==> src/rtl/d_branch_predict_ctrl.sv <==
// Decode-stage branch resolve with an F-stage direct-mapped BTB and 2-bit direction counters.
// Optional BRANCH_STATS_EN builds resolved-branch / mispredict counters.
module d_branch_predict_ctrl #(
  parameter int PC_W      = 32,
  parameter int BTB_DEPTH = 16,
  parameter int STAT_W    = 32
) (
  input  logic              clk,
  input  logic              reset_n,
  input  logic [PC_W-1:0]   pc_F,
  output logic              pred_taken_F,
  output logic [PC_W-1:0]   pred_target_F,
  input  logic              valid_D,
  input  logic              stall_D,
  input  logic [31:0]       ins_D,
  input  logic [PC_W-1:0]   pc_D,
  input  logic              pred_taken_D,
  input  logic [PC_W-1:0]   pred_target_D,
  input  logic [31:0]       rs_val,
  input  logic [31:0]       rt_val,
  output logic              j,
  output logic              jal,
  output logic              jr,
  output logic              link,
  output logic              branch,
  output logic              ext_op,
  output logic [2:0]        cmp_op,
  output logic              taken_D,
  output logic [PC_W-1:0]   link_addr,
  output logic              redirect,
  output logic [PC_W-1:0]   redirect_pc,
  output logic [STAT_W-1:0] stat_br,
  output logic [STAT_W-1:0] stat_mis
);
  localparam int IDX_W = $clog2(BTB_DEPTH);
  localparam int TAG_W = PC_W - IDX_W - 2;
  localparam int TGT_W = PC_W - 2;

  logic [BTB_DEPTH-1:0]            btb_vld, btb_unc;
  logic [BTB_DEPTH-1:0][TAG_W-1:0] btb_tag;
  logic [BTB_DEPTH-1:0][TGT_W-1:0] btb_tgt;
  logic [BTB_DEPTH-1:0][1:0]       btb_ctr;

  logic [IDX_W-1:0] idx_F, idx_D;
  logic [TAG_W-1:0] tag_F, tag_D;
  logic             hit_F, hit_D;
  logic             is_cond, cond_ok, mis, upd;
  logic [PC_W-1:0]  pc4, br_tgt, jimm_tgt, act_tgt;
  logic [5:0]       op, funct;
  logic [4:0]       rt_f;
  logic [1:0]       unused_pc_lo;

  assign unused_pc_lo = pc_F[1:0];
  assign op    = ins_D[31:26];
  assign rt_f  = ins_D[20:16];
  assign funct = ins_D[5:0];

  always_comb begin
    j = 1'b0; jal = 1'b0; jr = 1'b0; link = 1'b0;
    branch = 1'b0; ext_op = 1'b0; cmp_op = 3'd0; is_cond = 1'b0;
    case (op)
      6'b000100: begin branch = 1'b1; is_cond = 1'b1; cmp_op = 3'd0; end
      6'b000101: begin branch = 1'b1; is_cond = 1'b1; cmp_op = 3'd1; end
      6'b000110: begin branch = 1'b1; is_cond = 1'b1; cmp_op = 3'd3; end
      6'b000111: begin branch = 1'b1; is_cond = 1'b1; cmp_op = 3'd4; end
      6'b000001: begin
        // REGIMM: rt[4] selects the linking form, rt[0] ltz vs gez
        case (rt_f)
          5'b00000: begin branch = 1'b1; is_cond = 1'b1; cmp_op = 3'd2; end
          5'b00001: begin branch = 1'b1; is_cond = 1'b1; cmp_op = 3'd5; end
          5'b10000: begin branch = 1'b1; is_cond = 1'b1; cmp_op = 3'd2; link = 1'b1; end
          5'b10001: begin branch = 1'b1; is_cond = 1'b1; cmp_op = 3'd5; link = 1'b1; end
          default: ;
        endcase
      end
      6'b000010: begin j = 1'b1; branch = 1'b1; cmp_op = 3'd6; end
      6'b000011: begin jal = 1'b1; link = 1'b1; branch = 1'b1; cmp_op = 3'd6; end
      6'b000000: begin
        if (funct == 6'b001000) begin
          jr = 1'b1; branch = 1'b1; cmp_op = 3'd6;
        end else if (funct == 6'b001001) begin
          jr = 1'b1; link = 1'b1; branch = 1'b1; cmp_op = 3'd6;
        end
      end
      6'b001100, 6'b001101, 6'b001110: ext_op = 1'b1;
      default: ;
    endcase
  end

  always_comb begin
    case (cmp_op)
      3'd0:    cond_ok = (rs_val == rt_val);
      3'd1:    cond_ok = (rs_val != rt_val);
      3'd2:    cond_ok = rs_val[31];
      3'd3:    cond_ok = rs_val[31] | (rs_val == 32'd0);
      3'd4:    cond_ok = ~rs_val[31] & (rs_val != 32'd0);
      3'd5:    cond_ok = ~rs_val[31];
      3'd6:    cond_ok = 1'b1;
      default: cond_ok = 1'b0;
    endcase
  end

  assign taken_D   = branch & cond_ok;
  assign pc4       = pc_D + PC_W'(4);
  assign link_addr = pc4;
  assign br_tgt    = pc4 + {{(PC_W-18){ins_D[15]}}, ins_D[15:0], 2'b00};
  assign jimm_tgt  = {pc4[PC_W-1:28], ins_D[25:0], 2'b00};
  assign act_tgt   = is_cond ? br_tgt : (j | jal) ? jimm_tgt : rs_val[PC_W-1:0];

  assign mis         = (taken_D != pred_taken_D) | (taken_D & (act_tgt != pred_target_D));
  assign upd         = valid_D & ~stall_D;
  assign redirect    = upd & reset_n & mis;
  assign redirect_pc = taken_D ? act_tgt : pc4;

  // F lookup reads registered state, so a same-cycle D write is seen only next cycle
  assign idx_F         = pc_F[IDX_W+1:2];
  assign tag_F         = pc_F[PC_W-1:IDX_W+2];
  assign hit_F         = btb_vld[idx_F] & (btb_tag[idx_F] == tag_F);
  assign pred_taken_F  = reset_n & hit_F & (btb_unc[idx_F] | btb_ctr[idx_F][1]);
  assign pred_target_F = pred_taken_F ? {btb_tgt[idx_F], 2'b00} : '0;

  assign idx_D = pc_D[IDX_W+1:2];
  assign tag_D = pc_D[PC_W-1:IDX_W+2];
  assign hit_D = btb_vld[idx_D] & (btb_tag[idx_D] == tag_D);

  always_ff @(posedge clk) begin
    if (!reset_n) begin
      btb_vld <= '0;
      btb_unc <= '0;
      btb_ctr <= '0;
      btb_tag <= '0;
      btb_tgt <= '0;
    end else if (upd) begin
      if (is_cond) begin
        if (hit_D) begin
          if (taken_D) begin
            if (btb_ctr[idx_D] != 2'b11) btb_ctr[idx_D] <= btb_ctr[idx_D] + 2'd1;
            btb_tgt[idx_D] <= act_tgt[PC_W-1:2];
          end else if (btb_ctr[idx_D] != 2'b00) begin
            btb_ctr[idx_D] <= btb_ctr[idx_D] - 2'd1;
          end
        end else if (taken_D) begin
          btb_vld[idx_D] <= 1'b1;
          btb_unc[idx_D] <= 1'b0;
          btb_ctr[idx_D] <= 2'b10;
          btb_tag[idx_D] <= tag_D;
          btb_tgt[idx_D] <= act_tgt[PC_W-1:2];
        end
      end else if (j | jal) begin
        btb_vld[idx_D] <= 1'b1;
        btb_unc[idx_D] <= 1'b1;
        btb_ctr[idx_D] <= 2'b11;
        btb_tag[idx_D] <= tag_D;
        btb_tgt[idx_D] <= act_tgt[PC_W-1:2];
      end else if (hit_D) begin
        // register jumps and non-branches must never be predicted from a stale entry
        btb_vld[idx_D] <= 1'b0;
      end
    end
  end

`ifdef BRANCH_STATS_EN
  always_ff @(posedge clk) begin
    if (!reset_n) begin
      stat_br  <= '0;
      stat_mis <= '0;
    end else begin
      if (upd & branch) stat_br  <= stat_br + STAT_W'(1);
      if (redirect)     stat_mis <= stat_mis + STAT_W'(1);
    end
  end
`else
  assign stat_br  = '0;
  assign stat_mis = '0;
`endif

endmodule
==> config.mk <==
export PLATFORM = ihp-sg13g2
export DESIGN_NAME = d_branch_predict_ctrl
export DESIGN_NICKNAME = d
export VERILOG_FILES = /design/src/rtl/d_branch_predict_ctrl.sv
export SDC_FILE = /design/constraint.sdc
export NUM_CORES = 2
export LEC_CHECK = 0
export BUFFER_PORTS_ARGS = -buffer_cell sg13g2_buf_2
export CORE_ASPECT_RATIO = 2
export CORE_MARGIN = 17
export CORE_UTILIZATION = 50
export DETAILED_ROUTE_END_ITERATION = 8
export GPL_TIMING_DRIVEN = 0
export MAX_ROUTING_LAYER = Metal4
export PLACE_DENSITY_LB_ADDON = 0.05
export SLEW_MARGIN = 10
export SYNTH_ARGS = -nofsm -noshare
export SYNTH_HDL_FRONTEND = slang
export SYNTH_SLANG_ARGS = --single-unit
==> constraint.sdc <==
create_clock -name clk -period 4.2 [get_ports clk]
set_input_delay 0.84 -clock clk [delete_from_list [all_inputs] [get_ports clk]]
set_output_delay 0.84 -clock clk [all_outputs]
set_load 0.03 [all_outputs]
# --- Yosys cells after proc, flatten, opt, wreduce, memory -nomap -nowiden ---
# Index checks and enable logic that the tools add are counted.
word_totals:
  input_bits: 197
  latchBits: 0
  register_bits: 960
  wordCells: 208
  mem_count: 0
  ramBits: 0
  rom_bits: 0
classes:
  reduce_logical: 21
  n_div: 0
  n_bitwise: 25
  add_sub_neg: 4
  multipliers: 0
  n_lt_le_gt_ge: 3
  muxes: 72
  n_shift: 0
  n_eq_ne: 33
op_table:
  columns: ["op", "count"]
  rows:
  - ["$mux W416", 4]
  - ["$mux W480", 3]
  - ["$bwmux W480", 1]
  - ["$bwmux W416", 1]
  - ["$mux W32", 11]
  - ["$bmux W26 S4", 2]
  - ["$mux W16", 9]
  - ["$bmux W30 S4", 1]
  - ["$demux W30 S4", 1]
  - ["$demux W26 S4", 1]
  - ["$mux W26", 3]
  - ["$bwmux W32", 2]
  - ["$ne A32 B32 Y1", 2]
  - ["$mux W30", 2]
  - ["$eq A26 B26 Y1", 2]
  - ["$and A16 B16 Y16", 3]
  - ["$or A16 B16 Y16", 3]
  - ["$add A32 B3 Y32 const B", 1]
  - ["$add A32 B32 Y32", 1]
  - ["$eq A32 B32 Y1", 1]
  - ["$logic_not A32 Y1", 1]
  - ["$not A16 Y16", 2]
  - ["$or A32 B32 Y32", 1]
  - ["$reduce_bool A32 Y1", 1]
  - ["46 further kinds", 99]

# --- Logic depth before layout (Yosys ltp) ---
depth:
  word_depth: 10
  ltp_mapped: 24

# --- Worst setup path after synthesis ---
# OpenSTA, ideal clock, no wires.
synth_path:
  kind: "input port to output port"
  from: "input port pc_D[4]"
  to: "output port redirect"
  cell_stages: 19
  path_buffers: 5
  setup_slack_ns: 0.036
  t_required_ns: 3.360
  arrival_ns: 3.324
  path_cell_list: "buf_8 -> nand3_1 -> buf_1 -> xnor2_1 -> a221oi_1 -> a22oi_1 -> buf_2 -> buf_4 -> a21oi_1 -> nor4_1 -> xnor2_1 -> a221oi_1 -> buf_1 -> xor2_1 -> nand4_1 -> or4_1 -> nor4_1 -> and4_1 -> a21oi_2"
synth_between:
  elab_chain_cells: 7
  word_cells_on_any_way: 8
synth_rtl:
  columns: ["element", "line_no", "source"]
  rows:
  - ["from (decl)", "16", "input logic [PC_W-1:0] pc_D,"]
  - ["$add A32 B3 Y32", "104", "assign pc4 = pc_D + PC_W'(4);"]
  - ["named net link_addr[5]", "29", "output logic [PC_W-1:0] link_addr,"]
  - ["$add A32 B32 Y32", "106", "assign br_tgt = pc4 + {{(PC_W-18){ins_D[15]}}, ins_D[15:0], 2'b00};"]
  - ["$mux W32", "108", "assign act_tgt = is_cond ? br_tgt : (j | jal) ? jimm_tgt : rs_val[PC_W-1:0];"]
  - ["$ne A32 B32 Y1", "110", "assign mis = (taken_D != pred_taken_D) | (taken_D & (act_tgt != pred_target_D));"]
  - ["$and A1 B1 Y1", "110", null]
  - ["$or A1 B1 Y1", "110", null]
  - ["$and A1 B1 Y1", "112", "assign redirect = upd & reset_n & mis;"]
  - ["to (decl)", "30", "output logic redirect,"]
# The timed path passes the listed nets, and every way through them passes these cells.

# --- Worst setup path after layout ---
layout_path:
  from: "input port pc_D[5]"
  to: "output port redirect"
layout_between:
  elab_chain_cells: 7
  word_cells_on_any_way: 8
layout_rtl:
  columns: ["element", "line_no"]
  rows:
  - ["$add A32 B3 Y32 *", "104"]
  - ["$add A32 B32 Y32 or $mux W32 (tied branches)", "106, 108"]
  - ["$mux W32 *", "108"]
  - ["$ne A32 B32 Y1 *", "110"]
  - ["$and A1 B1 Y1 *", "110"]
  - ["$or A1 B1 Y1 *", "110"]
  - ["$and A1 B1 Y1 *", "112"]
# Every way passes the cells marked *; elsewhere a longest branch is shown, timed or not.

==> results.md <==
* Total grt overflow at 0
* # Taps at 0
* Fin worst setup slack at -0.682 ns
* Required time of the critical path at 3.36 ns
* Highest routed metal layer: Metal4
* Switching Fraction at 19.7%
* Clock slew at reported path FFs at 0.02 ns
* Peak VDD IR at 7520 uV
* Internal power at 19.6 mW
* Yosys top cell area share at 44.4%
* DR iter-0 viols at 8,985
* Worst-skew pair later-pin latency at 0.44 ns
* Final #Nets at 8,284
* Tcrit/Tclk final at 116%
* Inst Count DP at 7,689
* Largest net degree at the start of global routing at 17
* Most common cell in the netlist: dfrbpq_1
* RSZ-0062 raised after global routing: yes
* Max-fanout violation count at 2
* Largest cells by area after synthesis: dfrbpq_1, mux4_1, mux2_1
* P_leak at 5560 nW
* Max Cap Viol at 0
* Remaining antenna violation count at 0
* #FFs+latches synth at 960
* P per Cell Area at 180 nW/um^2
* Clock Power Share at 38.5%
* Number of buffers created by CTS at 169
* Sw power at 4.81 mW
* Sequential power share at 50.8%
* Area leader, netlist: dfrbpq_1
* Min Tclk post-route at 4.88 ns
* Core area at 210,000 um^2
* Per-cell routed wire length at 59.7 um
* Vias per cell at 7.71
* First-pass GRT wire length at 616,000 um
* Commonest cells in the synthesized netlist: dfrbpq_1, nor2_1, buf_1
* Ys Warns at 1
* RePlAce Congestion at 0.770
* Clk buf depth at 4
* Die area at 246,000 um^2
* Fmax at 205 MHz
* Initial Util at 50.5%
* Critical Path Fanout Max at 8
* Drt pass-1 iters at 7
* Avg Cell Area, Syn at 17.9 um^2
* I/O pins at 369
* DRC at 0
* WL final at 483,000 um
* Input/output buffers at 237
* Critical Path AT at 4.04 ns
* Vias in the first global route at 54,100
* Comb pwr share at 10.7%
* Clk sink count at 960
* # setup viols final at 100
* Routed vias at 62,400
* Status: finished, violations left
* Final Non-Filler Cells at 8,095
* Distinct cells, synth at 39
* Max-slew headroom at 67.5%
* Worst Skew at 0.0252 ns
* Hold Path Depth at 2
* CTS Hold Bufs at 0
* Metal4 WL at 128,000 um
* Setup TNS at -21.26 ns
* Most used DFF post-synth: dfrbpq_1
* Metal3 Routed Length at 153,000 um
* Htree depth at 5
* CTS tree: done
* Failing checks: fanout limit, setup timing
* Slew @ Worst Pin at 0.816 ns
* Pins Over Slew Limit at 0
* Critical path class: in -> out
* Row cnt at 171
* Chip width at 360 um
* Sequential area share after synthesis at 44.4%
* Ratio of cells with drive above 1 in the final layout at 13.3%
* Die height at 685 um
* Netlist Area Pre-Place at 106,000 um^2
* Element type at the critical path end: primary output
* R2R depth at 20
* Total Routing Usage GR at 33.9%
* Root Driver: buf_16
* Layout overhead on the synthesized area at 27.7%
* Tot Pwr at 24.4 mW
* Hold Crit Class: reg -> reg
* Antenna violations before repair at 10
* Syn Inst Count at 5,915
* Worst Hold Slack at 0.295 ns
* Critical path startpoint category: input pin
* Final count of hold timing violations at 0
* Hpwl dp at 399,000 um
* DRT Metal2 WL at 202,000 um
* # fillers at 10,400
cell families (layout without fill, tap and decap cells):
kind of cell | after synthesis | count (layout) | synth area share (%)
compound gates | 855 | 855 | 7.62
mux | 741 | 741 | 20.8
flops | 960 | 960 | 44.4
buf+inv | 855 | 2009 | 6.64
xor+xnor | 162 | 162 | 2.22
other cells | 2 | 1028 | 0.0137
simple gates | 2340 | 2340 | 18.4
layout by cell type, fill, tap and decap left out, types with 162 or more instances in the layout:
cell | netlist | layout
buf_1 | 581 | 984
dfrbpq_1 | 960 | 960
tiehi | 1 | 960
nor2_1 | 723 | 713
nand2_1 | 507 | 491
and2_1 | 472 | 470
a21oi_1 | 474 | 458
buf_2 | 132 | 435
mux4_1 | 431 | 431
mux2_1 | 310 | 306
o21ai_1 | 277 | 277
buf_16 | 0 | 259
nor3_1 | 182 | 176
buf_8 | 21 | 162
through the flow:
step                      utilization, %  setup WS [ns]  cell area (um^2)
final                               64.5         -0.682            135000
after global routing                64.5         -0.749            135000
after CTS                           63.6         -0.452            134000
after detailed placement            56.8          -3.17            119000
after global placement              55.0          -2.40            116000
after floorplan                        -         0.0361            113000
flip-flops by register name, summed over array words and instances, names as in the netlist:
name	cells
btb_vld	16
btb_unc	16
btb_ctr	32
btb_tgt	480
btb_tag	416
routing by layer:
layer   vias to the layer above  GRT usage [%]
Metal1                    25000              -
Metal2                    30200           58.6
Metal3                     7142           27.4
Metal5                        -              -
Metal4                        0           17.0
critical path, cell delays in order:
cell and delay, ns:
buf_16 0.05, buf_8 0.11, buf_8 0.15, nand2b_1 0.08, mux2_2 0.16, a221oi_1 0.16, a22oi_1 0.10, buf_2 0.10
buf_8 0.08, buf_16 0.07, nand4_1 0.06, nand3_1 0.12, buf_8 0.11, buf_1 0.06, a221oi_1 0.15, buf_4 0.16
nand2b_1 0.10, o21ai_1 0.06, a221oi_1 0.31, buf_2 0.19, xnor2_1 0.10, nor3_2 0.24, and4_2 0.27, a21oi_2 0.08
buf_8 0.10
repair_timing:
action                     4_1_cts  5_1_grt
setup buffers                  178       81
resized for setup              765      198
pin swaps                      113       72
setup endpoints to repair     1003      401
gates cloned                     0        0
hold endpoints to repair         0        0
cell type report:
type / count / area [um^2] / share of cell area, %
Inverter: 70 / 430 / 0.317
Tie cell: 1026 / 7450 / 5.50
Clock buffer: 177 / 8030 / 5.93
Antenna cell: 2 / 10.9 / 0.00804
Buffer: 758 / 8100 / 5.98
Sequential cell: 960 / 47000 / 34.7
Timing Repair Buffer: 1004 / 12000 / 8.83
Multi-Input combinational cell: 4098 / 52400 / 38.7
power by group through the flow:
stage                     Combinational, mW  Sequential, mW  Clock, mW
after detailed placement               2.15            12.5          0
after floorplan                        1.20            12.5          0
final                                  2.61            12.4       9.40
after global placement                 1.95            12.5          0
after CTS                              2.42            12.4       9.22
after global routing                   2.66            12.4       9.55
worst paths after layout:
check,start,endpoint,slack [ns]
setup / recovery,pc_D[5],redirect,-0.68
hold / removal,btb_tgt[134],btb_tgt[134],0.30
setup reg to reg,btb_tag[161],btb_tag[232],0.95
hold reg to reg,btb_tgt[134],btb_tgt[134],0.30
No activity file was read; power rests on OpenSTA's default activity.
